## src/rtl/mux_8_1_arbiter_pkg.sv

```systemverilog
// Shared constants, state encoding and grant payload for the mux_8_1 round-robin arbiter.
package mux_8_1_arbiter_pkg;

  localparam int unsigned N_REQ = 8;
  localparam int unsigned SEL_W = 3;

  typedef enum logic {
    ST_IDLE  = 1'b0,
    ST_GRANT = 1'b1
  } arb_state_e;

  typedef struct packed {
    logic [N_REQ-1:0] gnt;
    logic [SEL_W-1:0] sel;
    logic             valid;
  } grant_t;

  function automatic logic [N_REQ-1:0] onehot_sel(input logic [SEL_W-1:0] idx);
    onehot_sel = N_REQ'(1) << idx;
  endfunction

endpackage

```

## src/rtl/rr_pick_8.sv

```systemverilog
// Combinational round-robin picker: first set req bit scanning from last+1 upward, wrapping 7->0.
module rr_pick_8
  import mux_8_1_arbiter_pkg::*;
(
  input  logic [N_REQ-1:0] req,
  input  logic [SEL_W-1:0] last,
  output logic             any,
  output logic [SEL_W-1:0] idx
);

  logic [2*N_REQ-1:0] req_dbl;
  logic [N_REQ-1:0]   req_rot;
  logic [SEL_W-1:0]   start;
  logic [SEL_W-1:0]   off;

  // Rotate so bit 0 of req_rot is requester last+1; the 3-bit add wraps naturally.
  assign start   = last + SEL_W'(1);
  assign req_dbl = {req, req};
  assign req_rot = req_dbl[start +: N_REQ];
  assign any     = |req;

  always_comb begin
    off = '0;
    for (int i = N_REQ - 1; i >= 0; i--) begin
      if (req_rot[i]) begin
        off = SEL_W'(i);
      end
    end
  end

  assign idx = start + off;

endmodule

```

## src/rtl/mux_8_1_arbiter.sv

```systemverilog
// Round-robin arbiter for one shared mux_8_1: registered one-hot grant, mux select and
// hold-timeout so no requester can keep the mux longer than MAX_HOLD cycles.
module mux_8_1_arbiter
  import mux_8_1_arbiter_pkg::*;
#(
  parameter int unsigned MAX_HOLD = 16,
  parameter int unsigned CNT_W    = 8
) (
  input  logic             clk,
  input  logic             rst,
  input  logic [N_REQ-1:0] req,
  output logic [SEL_W-1:0] sel,
  output logic [N_REQ-1:0] gnt,
  output logic             gnt_valid,
  output logic             timeout
);

  arb_state_e       state_q, state_d;
  grant_t           grant_q, grant_d;
  logic             timeout_q, timeout_d;
  logic [CNT_W-1:0] cnt_q, cnt_d;
  logic [SEL_W-1:0] last_q, last_d;

  logic             pick_any;
  logic [SEL_W-1:0] pick_idx;

  rr_pick_8 u_pick (
    .req  (req),
    .last (last_q),
    .any  (pick_any),
    .idx  (pick_idx)
  );

  always_ff @(posedge clk or posedge rst) begin
    if (rst) begin
      state_q   <= ST_IDLE;
      grant_q   <= '0;
      timeout_q <= 1'b0;
      cnt_q     <= '0;
      last_q    <= SEL_W'(N_REQ - 1);
    end else begin
      state_q   <= state_d;
      grant_q   <= grant_d;
      timeout_q <= timeout_d;
      cnt_q     <= cnt_d;
      last_q    <= last_d;
    end
  end

  // Next-state: arbitrate only in IDLE; in GRANT a dropped request beats hold expiry.
  always_comb begin
    state_d   = state_q;
    grant_d   = grant_q;
    timeout_d = 1'b0;
    cnt_d     = cnt_q;
    last_d    = last_q;
    unique case (state_q)
      ST_IDLE: begin
        grant_d.gnt   = '0;
        grant_d.valid = 1'b0;
        if (pick_any) begin
          grant_d.gnt   = onehot_sel(pick_idx);
          grant_d.sel   = pick_idx;
          grant_d.valid = 1'b1;
          last_d        = pick_idx;
          cnt_d         = '0;
          state_d       = ST_GRANT;
        end
      end
      ST_GRANT: begin
        if (!req[grant_q.sel]) begin
          grant_d.gnt   = '0;
          grant_d.valid = 1'b0;
          state_d       = ST_IDLE;
        end else if (cnt_q == CNT_W'(MAX_HOLD - 1)) begin
          grant_d.gnt   = '0;
          grant_d.valid = 1'b0;
          timeout_d     = 1'b1;
          state_d       = ST_IDLE;
        end else begin
          cnt_d = cnt_q + CNT_W'(1);
        end
      end
      default: state_d = ST_IDLE;
    endcase
  end

  assign sel       = grant_q.sel;
  assign gnt       = grant_q.gnt;
  assign gnt_valid = grant_q.valid;
  assign timeout   = timeout_q;

  a_gnt_onehot0: assert property (@(posedge clk) disable iff (rst) $onehot0(gnt));
  a_valid_eq_or: assert property (@(posedge clk) disable iff (rst) gnt_valid == (|gnt));
  a_valid_sel:   assert property (@(posedge clk) disable iff (rst) gnt_valid |-> gnt[sel]);
  a_timeout_idle: assert property (@(posedge clk) disable iff (rst) timeout |-> !gnt_valid);

endmodule

```

## config.mk

```make
export PLATFORM = asap7
export DESIGN_NAME = mux_8_1_arbiter
export DESIGN_NICKNAME = d
export VERILOG_FILES = /design/src/rtl/mux_8_1_arbiter_pkg.sv /design/src/rtl/rr_pick_8.sv /design/src/rtl/mux_8_1_arbiter.sv
export SDC_FILE = /design/constraint.sdc
export NUM_CORES = 1
export LEC_CHECK = 0
export ABC_CLOCK_PERIOD_IN_PS = 364
export BUFFER_PORTS_ARGS = -buffer_cell BUFx2_ASAP7_75t_R
export CELL_PAD_IN_SITES_DETAIL_PLACEMENT = 1
export CELL_PAD_IN_SITES_GLOBAL_PLACEMENT = 1
export CORE_UTILIZATION = 40
export CORNER = BC
export DETAILED_ROUTE_END_ITERATION = 8
export MAX_ROUTING_LAYER = M5
export PLACE_DENSITY_LB_ADDON = 0.25
export SYNTH_ARGS = -nofsm -noshare
export SYNTH_HDL_FRONTEND = slang
export SYNTH_SLANG_ARGS = --single-unit
```

## constraint.sdc

```tcl
# times in ps, capacitances in fF
create_clock -name clk -period 364 [get_ports clk]
set_clock_uncertainty 10 [all_clocks]
set_input_delay 0 -clock clk [delete_from_list [all_inputs] [get_ports clk]]
set_output_delay 0 -clock clk [all_outputs]
set_load 2 [all_outputs]
```

==> qor.yml, run 1 <==
grt-ovfl-total: 0
cap_violations: 0
synth.avg_cell_area_um2: 0.135
cts_buffer_depth: 2
hp-class: "in -> async"
status: "completed"
synthTopCellsByArea: "DFFASRHQNx1, OA211x2, INVx1, NAND2x1, AO32x1"
path_class: "reg -> reg"
finalHoldViolCount: 0
port_buffers: 22
design.core.area_um2: 66.9
cpMostUsedCell: "AO32x1"
via_count: 2186
synth_async_sr_flop_share: 1.00
worstSetupStartpointType: "flop"
synth_fa_ha_area_frac: 0.0121
setup_violations: 0
path_cells: "INVx1, OA211x2, OR5x1, AO32x1, AO32x1, AND3x1, FAx1, AND2x2, AO32x1"
clkTransAtPathRegs_ps: 31
cpPeakStageDelay_ps: 50
ys_ff_latch: 25
first_iter_violations: 85
cts_tree: "done"
cp.depth: 9
synth_most_common_cell: "INVx1"
grt_setup_unrepaired: "false"
arrival_ps: 370
diodes: 0
synth_comb_area_leader: "compound AO/OA/AOI/OAI gates"
ios: 23
end_kind: "flop"
synth.distinct_cells: 35
root_buffer: "BUFx2"
setup_tns_ps: 0
drtAntennaViolNets: 0
nNetsFinal: 268
yosysWarnings: 1
crit_required_ps: 388
synth_cells: 205
synth_simple_gate_area_frac: 0.258
crit_fanout: 10
wl_m3_um: 293
crit_start: "last_q[0]$_DFFE_PP1P_"
min_period_ps: 346
grt_usage: 0.0882
r2r_cells: 9
initial_core_util: 0.414
tightestPinTransition_ps: 157
chipHeight_um: 10.3
final_area_um2: 32.6
m2_length_um: 240
grt_max_degree: 26
viasPerCell: 6.92
critPathBufInv: 1
dp_hpwl_um: 453
max_freq_mhz: 2890
synthDominantCellAreaShare: 0.342
synth_xor_area_frac: 0.0474
num_rows: 30
drive_above_1_share: 0.352
syn_to_final_growth_pct: 17.9
post_dp_cell_area_um2: 31.9
slowest_stage: "DFFASRHQNx1"
numCtsBuffers: 3
clock-sinks: 25
die_w_um: 10.3
ys.flop_type: "DFFASRHQNx1"
maxSlewHeadroom: 0.509
period_share: 0.950
synth_common_cells: "INVx1, DFFASRHQNx1, OA211x2"
dieArea_um2: 106
grt_pass1_wl_um: 959
gp_congestion: 0.624
dr_wl_m4_um: 32
wl_per_cell_um: 1.84
slew_viol_final: 0
cp_top_family: "compound AO/OA/AOI/OAI gates"
route.detailed.drc: 0
dr.pass1.iters: 4
wl_um: 581
synth-compound-area-share: 0.272
seq_area_frac_synth: 0.342
cts.htree.levels: 1
synth_area_leader_cell: "DFFASRHQNx1"
syn-cell-area_um2: 27.7
clock_latency_ps: 37
grt_pass1_vias: 2056
r2r-start: "last_q[0]$_DFFE_PP1P_"
-- stage by stage --
| step | setup WS [ps] | instances | util | hold slack [ps] |
|---|---|---|---|---|
| 2_1_floorplan | 33.6 | 229 | - | 12.4 |
| 3_3_place_gp | 17.0 | 309 | 0.476 | 33.5 |
| 3_5_place_dp | 9.02 | 309 | 0.476 | 32.6 |
| 4_1_cts | 8.47 | 315 | 0.485 | 11.2 |
| 5_1_grt | 9.11 | 316 | 0.488 | 11.6 |
| 6_report | 18.2 | 316 | 0.488 | 10.1 |
-- state kept, by name, indices dropped and copies added (netlist names) --
signal	count
cnt_q	8
gnt	8
gnt_valid	1
last_q	3
sel	3
state_q	1
timeout	1
-- worst paths after layout --
| check | end | slack (ps) |
|---|---|---|
| worst min-delay path | gnt[2]$_DFFE_PP0P_ | 10 |
| worst max register to register | gnt[4]$_DFFE_PP0P_ | 18 |
| worst min register to register | gnt[0]$_DFFE_PP0P_ | 37 |
| max in group asynchronous | last_q[0]$_DFFE_PP1P_ | 274 |
| worst max-delay path | gnt[4]$_DFFE_PP0P_ | 18 |
| min in group clk | timeout$_DFF_PP0_ | 11 |
-- tightest hold or removal path, delay by kind of cell --
family	cells	cell delay, ps
buffers and inverters	4	92
-- what timing repair did --
| action | 4_1_cts | 5_1_grt |
|---|---|---|
| endpoints found under the hold margin | 22 | 0 |
| setup endpoints to repair | 0 | 1 |
| setup buffers | 0 | 1 |
| resized for setup | 0 | 0 |
| hold buffers | 2 | 0 |
-- area by class of cell --
cell class	instances	area, um^2
well taps	60	1.75
flip-flops and latches	25	9.48
clock buffers	4	0.452
repair buffers	30	2.33
inverters	28	1.22
multi-input cells	144	16.3
tie cells	25	1.09
fillers	482	34.3
-- layout by cell type, fill, tap and decap left out, types with 2 or more instances in the layout --
cell,synthesis,layout
INVx1,28,28
BUFx2,5,27
DFFASRHQNx1,25,25
TIEHIx1,1,25
OA211x2,21,21
NAND2x1,14,14
OR2x2,11,11
AO32x1,10,10
OR3x1,10,10
AND3x1,8,8
OR4x1,7,7
AO21x1,7,7
OAI21x1,6,6
NOR2x1,6,6
XOR2x2,5,5
OA21x2,5,5
BUFx3,0,5
OR5x1,4,4
AO221x1,4,4
OR2x4,3,3
NAND3x1,3,3
AO211x2,3,3
AND2x2,3,3
NOR3x1,2,2
XNOR2x1,2,2
AOI21x1,2,2
-- per-layer routing --
metal	part of all wire	vias up	GRT usage
M3	0.50	97	0.142
M7	0	-	-
M1	-	822	-
M6	0	0	-
M2	0.41	1250	0.157
M4	0.055	17	0.0150
M5	0.024	0	0.0129
-- logic make-up (layout without fill, tap and decap cells) --
group	after synthesis	after routing
buf+inv	35	62
compound gates	61	61
xor+xnor	8	8
other cells	1	25
simple gates	73	73
fa+ha+maj	2	2
flops	25	25
Power of run 1 is not shown: default switching activity piles up to over one toggle a cycle in this logic, so the estimate is an artifact.
==> inputs of run 2 (changes only) <==
--- a/config.mk
+++ b/config.mk
@@ -5,7 +5,7 @@
 export SDC_FILE = /design/constraint.sdc
 export NUM_CORES = 1
 export LEC_CHECK = 0
-export ABC_CLOCK_PERIOD_IN_PS = 364
+export ABC_CLOCK_PERIOD_IN_PS = 420
 export BUFFER_PORTS_ARGS = -buffer_cell BUFx2_ASAP7_75t_R
 export CELL_PAD_IN_SITES_DETAIL_PLACEMENT = 1
 export CELL_PAD_IN_SITES_GLOBAL_PLACEMENT = 1
@@ -14,6 +14,7 @@
 export DETAILED_ROUTE_END_ITERATION = 8
 export MAX_ROUTING_LAYER = M5
 export PLACE_DENSITY_LB_ADDON = 0.25
+export SETUP_SLACK_MARGIN = 40.0
 export SYNTH_ARGS = -nofsm -noshare
 export SYNTH_HDL_FRONTEND = slang
 export SYNTH_SLANG_ARGS = --single-unit
==> constraint.sdc (replaced) <==
# times in ps, capacitances in fF
create_clock -name clk -period 420 [get_ports clk]
set_clock_uncertainty 10 [all_clocks]
set_input_delay 0 -clock clk [delete_from_list [all_inputs] [get_ports clk]]
set_output_delay 0 -clock clk [all_outputs]
set_load 2 [all_outputs]
==> run 2 against run 1 <==
  * Worst setup slack improved by 35 ps
  * Die area is the same
  * Worst hold slack got worse by 9.1 ps
  * Critical endpoint unchanged
==> qor.yml, run 2 (synthesis results as in run 1) <==
status: "completed"
drtAntennaViolNets: 0  # unchanged
grt-ovfl-total: 0  # unchanged
numCtsBuffers: 3  # unchanged
nNetsFinal: 262  # -2.2%
num_rows: 30  # unchanged
setup_violations: 0  # unchanged
via_count: 2127  # -2.7%
dp_hpwl_um: 436  # -3.8%
cts.htree.levels: 1  # unchanged
initial_core_util: 0.414  # unchanged
wl_um: 572  # -1.5%
first_iter_violations: 62  # -27%
path_class: "reg -> reg"
hp-class: "in -> async"
maxSlewHeadroom: 0.485  # -0.0241
diodes: 0  # unchanged
cap_violations: 0  # unchanged
period_share: 0.873  # -0.0771
viasPerCell: 6.86  # -0.82%
dieArea_um2: 106  # unchanged
grt_setup_unrepaired: "false"
r2r_cells: 9  # unchanged
drive_above_1_share: 0.340  # -0.0116
max_freq_mhz: 2730  # -5.7%
clock-sinks: 25  # unchanged
clkTransAtPathRegs_ps: 30  # about the same
setup_tns_ps: 0  # unchanged
top_layer_used: "M5"
syn_to_final_growth_pct: 15.3
min_period_ps: 367  # +20.8 ps
grt_pass1_vias: 1904  # -7.4%
grt_pass1_wl_um: 928  # -3.2%
finalHoldViolCount: 0  # unchanged
route.detailed.drc: 0  # unchanged
gp_congestion: 0.619  # -0.85%
grt_usage: 0.0848  # -0.00345
cts_buffer_depth: 2  # unchanged
r2r-start: "last_q[0]$_DFFE_PP1P_"
crit_required_ps: 443  # +55 ps
chipHeight_um: 10.3  # unchanged
m2_length_um: 238  # -0.83%
port_buffers: 22  # unchanged
arrival_ps: 390  # +20 ps
worstSetupStartpointType: "flop"
r2r_end: "gnt[4]$_DFFE_PP0P_"
cts_tree: "done"
end_kind: "flop"
wl_per_cell_um: 1.85  # +0.36%
grt_max_degree: 26  # unchanged
ios: 23  # unchanged
slew_viol_final: 0  # unchanged
final_cell_mix: "INVx1, BUFx2, DFFASRHQNx1, TIEHIx1, OA211x2"
cts_setup_buffers: 0  # unchanged
dr.pass1.iters: 3  # -1
root_buffer: "BUFx2"
r2r_setup_slack_ps: 53  # +35 ps
design.core.area_um2: 66.9  # unchanged
clock_latency_ps: 37  # about the same
tightestPinTransition_ps: 165  # +7.71 ps
dr_wl_m4_um: 41  # +28%
crit_fanout: 11  # +1
wl_m3_um: 282  # -3.8%
die_w_um: 10.3  # unchanged
## run 2: how the worst max path moves through the flow
stage / start / end / slack, ps / cells past startpoint
floorplan: last_q[1]$_DFFE_PP1P_ / gnt[0]$_DFFE_PP0P_ / 90 / 10
global placement: last_q[1]$_DFFE_PP1P_ / gnt[5]$_DFFE_PP0P_ / 53 / 9
detailed placement: last_q[1]$_DFFE_PP1P_ / gnt[4]$_DFFE_PP0P_ / 45 / 9
CTS: last_q[1]$_DFFE_PP1P_ / gnt[4]$_DFFE_PP0P_ / 43 / 9
global route: last_q[0]$_DFFE_PP1P_ / gnt[4]$_DFFE_PP0P_ / 43 / 9
finish: last_q[0]$_DFFE_PP1P_ / gnt[4]$_DFFE_PP0P_ / 53 / 9
## run 2: area by class of cell
cell class | instances | area (um^2)
repair buffers | 24 | 1.76
inverters | 28 | 1.24
clock buffers | 4 | 0.292
flip-flops and latches | 25 | 9.48
tie cells | 25 | 1.09
well taps | 60 | 1.75
multi-input cells | 144 | 16.3
fillers | 455 | 35.0
## run 2: critical path: stages (launching register included)
cell and delay [ps]:
DFFASRHQNx1 65, INVx1 33, OA211x2 46, OR5x1 38, AO32x1 29, AO32x1 24
AND3x1 16, FAx1 45, AND2x2 30, AO32x1 26
## run 2: metal layers
layer | vias up | global-route usage
M1 | 810 | -
M2 | 1201 | 0.159
M3 | 101 | 0.128
M4 | 15 | 0.0183
M5 | 0 | 0.00974
M6 | 0 | -
M7 | - | -
## run 2: metrics by stage
step,util,instance area (um^2),std cells,setup WS (ps),hold WS (ps)
floorplan,-,28.7,229,89.6,12.4
CTS,0.477,31.9,310,42.9,2.23
global placement,0.471,31.5,305,52.8,32.9
global route,0.477,31.9,310,42.9,2.69
detailed placement,0.471,31.5,305,45.5,34.0
finish,0.477,31.9,310,53.4,0.989
## run 2: what timing repair did
item                                    4_1_cts  5_1_grt
hold buffers                                  1        0
endpoints found under the setup margin        0       10
endpoints found under the hold margin        22        0
resized for setup                             0        1
Power of run 2 is left out for the same reason.
==> inputs of run 3 (changes only) <==
--- a/config.mk
+++ b/config.mk
@@ -7,7 +7,7 @@
 export LEC_CHECK = 0
 export ABC_CLOCK_PERIOD_IN_PS = 420
 export BUFFER_PORTS_ARGS = -buffer_cell BUFx2_ASAP7_75t_R
-export CELL_PAD_IN_SITES_DETAIL_PLACEMENT = 1
+export CELL_PAD_IN_SITES_DETAIL_PLACEMENT = 0
 export CELL_PAD_IN_SITES_GLOBAL_PLACEMENT = 1
 export CORE_UTILIZATION = 40
 export CORNER = BC
==> run 3 against run 2 <==
  * The flow now finishes with violations (negative hold slack)
  * Fmax grew 1.2%
  * First-iteration DRC count down 11%
  * Die area did not move
  * Core utilization is 0.24 points higher
  * Routed wire length fell by 6.5%
  * Count of clock-buffer cells in the layout unchanged
  * Global-route usage shrank 0.65 points
  * Register-to-register slack better by 4 ps
  * Critical path depth unchanged
  * Sequential cell count unchanged
  * Worst setup slack improved by 4.2 ps
  * Sequential share of layout area down 0.15 points
==> qor.yml, run 3 (synthesis results as in run 1) <==
regArea_um2: 9.48  # unchanged
slew_viol_final: 0  # unchanged
dp_hpwl_um: 408  # -6.4%
setup_tns_ps: 0  # unchanged
setup_violations: 0  # unchanged
wl_um: 535  # -6.5%
cts.htree.levels: 1  # unchanged
die_w_um: 10.3  # unchanged
via_count: 2067  # -2.8%
m2_length_um: 223  # -6.3%
grt_max_degree: 26  # unchanged
max_freq_mhz: 2760  # +1.2%
path_class: "reg -> reg"
wl_per_cell_um: 1.73  # -6.5%
initial_core_util: 0.414  # unchanged
clkTransAtPathRegs_ps: 31  # about the same
final_cell_mix: "INVx1, BUFx2, DFFASRHQNx1, TIEHIx1, OA211x2"
final_common_cell: "INVx1"
design.core.area_um2: 66.9  # unchanged
post-route-util: 0.479  # +0.00240
grt_pass1_vias: 1836  # -3.6%
min_period_ps: 362  # -4.17 ps
grt_usage: 0.0782  # -0.00651
top_layer_used: "M5"
worstSetupStartpointType: "flop"
port_buffers: 22  # unchanged
first_iter_violations: 55  # -11%
drtAntennaViolNets: 0  # unchanged
hp-class: "in -> async"
numCtsBuffers: 3  # unchanged
root_buffer: "BUFx2"
arrival_ps: 375  # -15 ps
wl_m3_um: 262  # -7.1%
grt_pass1_wl_um: 868  # -6.5%
dr.pass1.iters: 4  # +1
status: "finished with violations"
crit_fanout: 11  # unchanged
end_kind: "flop"
viasPerCell: 6.67  # -2.8%
period_share: 0.863  # -0.00994
chipHeight_um: 10.3  # unchanged
drive_above_1_share: 0.340  # unchanged
route.detailed.drc: 0  # unchanged
crit_start: "last_q[0]$_DFFE_PP1P_"
dieArea_um2: 106  # unchanged
cts_setup_buffers: 0  # unchanged
gp_congestion: 0.619  # unchanged
nNetsFinal: 262  # unchanged
crit_required_ps: 433  # -11 ps
clock_latency_ps: 37  # about the same
cts_tree: "done"
tightestPinTransition_ps: 163  # -2.05 ps
finalHoldViolCount: 4  # +4
syn_to_final_growth_pct: 15.9
clock-sinks: 25  # unchanged
ios: 23  # unchanged
cts_buffer_depth: 2  # unchanged
holdWs_ps: -1.86  # -2.85 ps
grt_setup_unrepaired: "false"
dr_wl_m4_um: 35  # -15%
r2r-start: "last_q[0]$_DFFE_PP1P_"
maxSlewHeadroom: 0.491  # +0.00640
num_rows: 30  # unchanged
diodes: 0  # unchanged
violations: "negative hold slack"
cap_violations: 0  # unchanged
grt-ovfl-total: 0  # unchanged
fillers: 383  # -16%
multiInputGateArea_um2: 16.3  # unchanged
## run 3: changes by cell type in the layout (fill, tap and decap cells not counted)
cell	before	now
BUFx12	0	1
BUFx2	27	26
## run 3: timing repair
item,4_1_cts,5_1_grt
hold buffers,1,0
endpoints found under the setup margin,0,10
endpoints found under the hold margin,22,0
gates resized for setup,0,1
## run 3: path summary, 6_finish.rpt
check / to / slack [ps] / depth (start not counted)
setup / recovery: last_q[1]$_DFFE_PP1P_ / 58 / 9
hold / removal: gnt_valid$_DFFE_PP0P_ / -2 / 3
min in group clk: timeout$_DFF_PP0_ / 11 / 6
hold reg to reg: gnt[1]$_DFFE_PP0P_ / 37 / 2
setup reg to reg: last_q[1]$_DFFE_PP1P_ / 58 / 9
max in group asynchronous: last_q[2]$_DFFE_PP1P_ / 340 / 3
## run 3: per-layer routing
layer	global-route usage	vias up
M7	-	-
M6	-	0
M5	0.0109	0
M2	0.151	1133
M1	-	809
M4	0.0150	13
M3	0.115	112
## run 3: area by class of cell
type,instances,share of cell area
clock buffers,4,0.0141
inverters,28,0.0386
multi-input cells,144,0.508
flip-flops and latches,25,0.295
well taps,60,0.0545
tie cells,25,0.0341
repair buffers,24,0.0550
## run 3: through the flow
stage	setup WS (ps)	instance area (um^2)	hold slack, ps	std cells
finish	57.6	32.1	-1.86	310
global route	42.1	32.1	2.89	310
CTS	46.4	32.1	1.27	310
detailed placement	49.1	31.5	34.2	305
global placement	52.8	31.5	32.9	305
floorplan	89.6	28.7	12.4	229
## run 3: critical path, cell delays in order, from the launching register on
cell and delay (ps):
DFFASRHQNx1 65, INVx1 32, OA211x2 45, OR5x1 38
AO32x1 29, AO32x1 23, AND3x1 16, FAx1 45
AND2x2 30, AOI21x1 11
Power of run 3 is left out for the same reason.
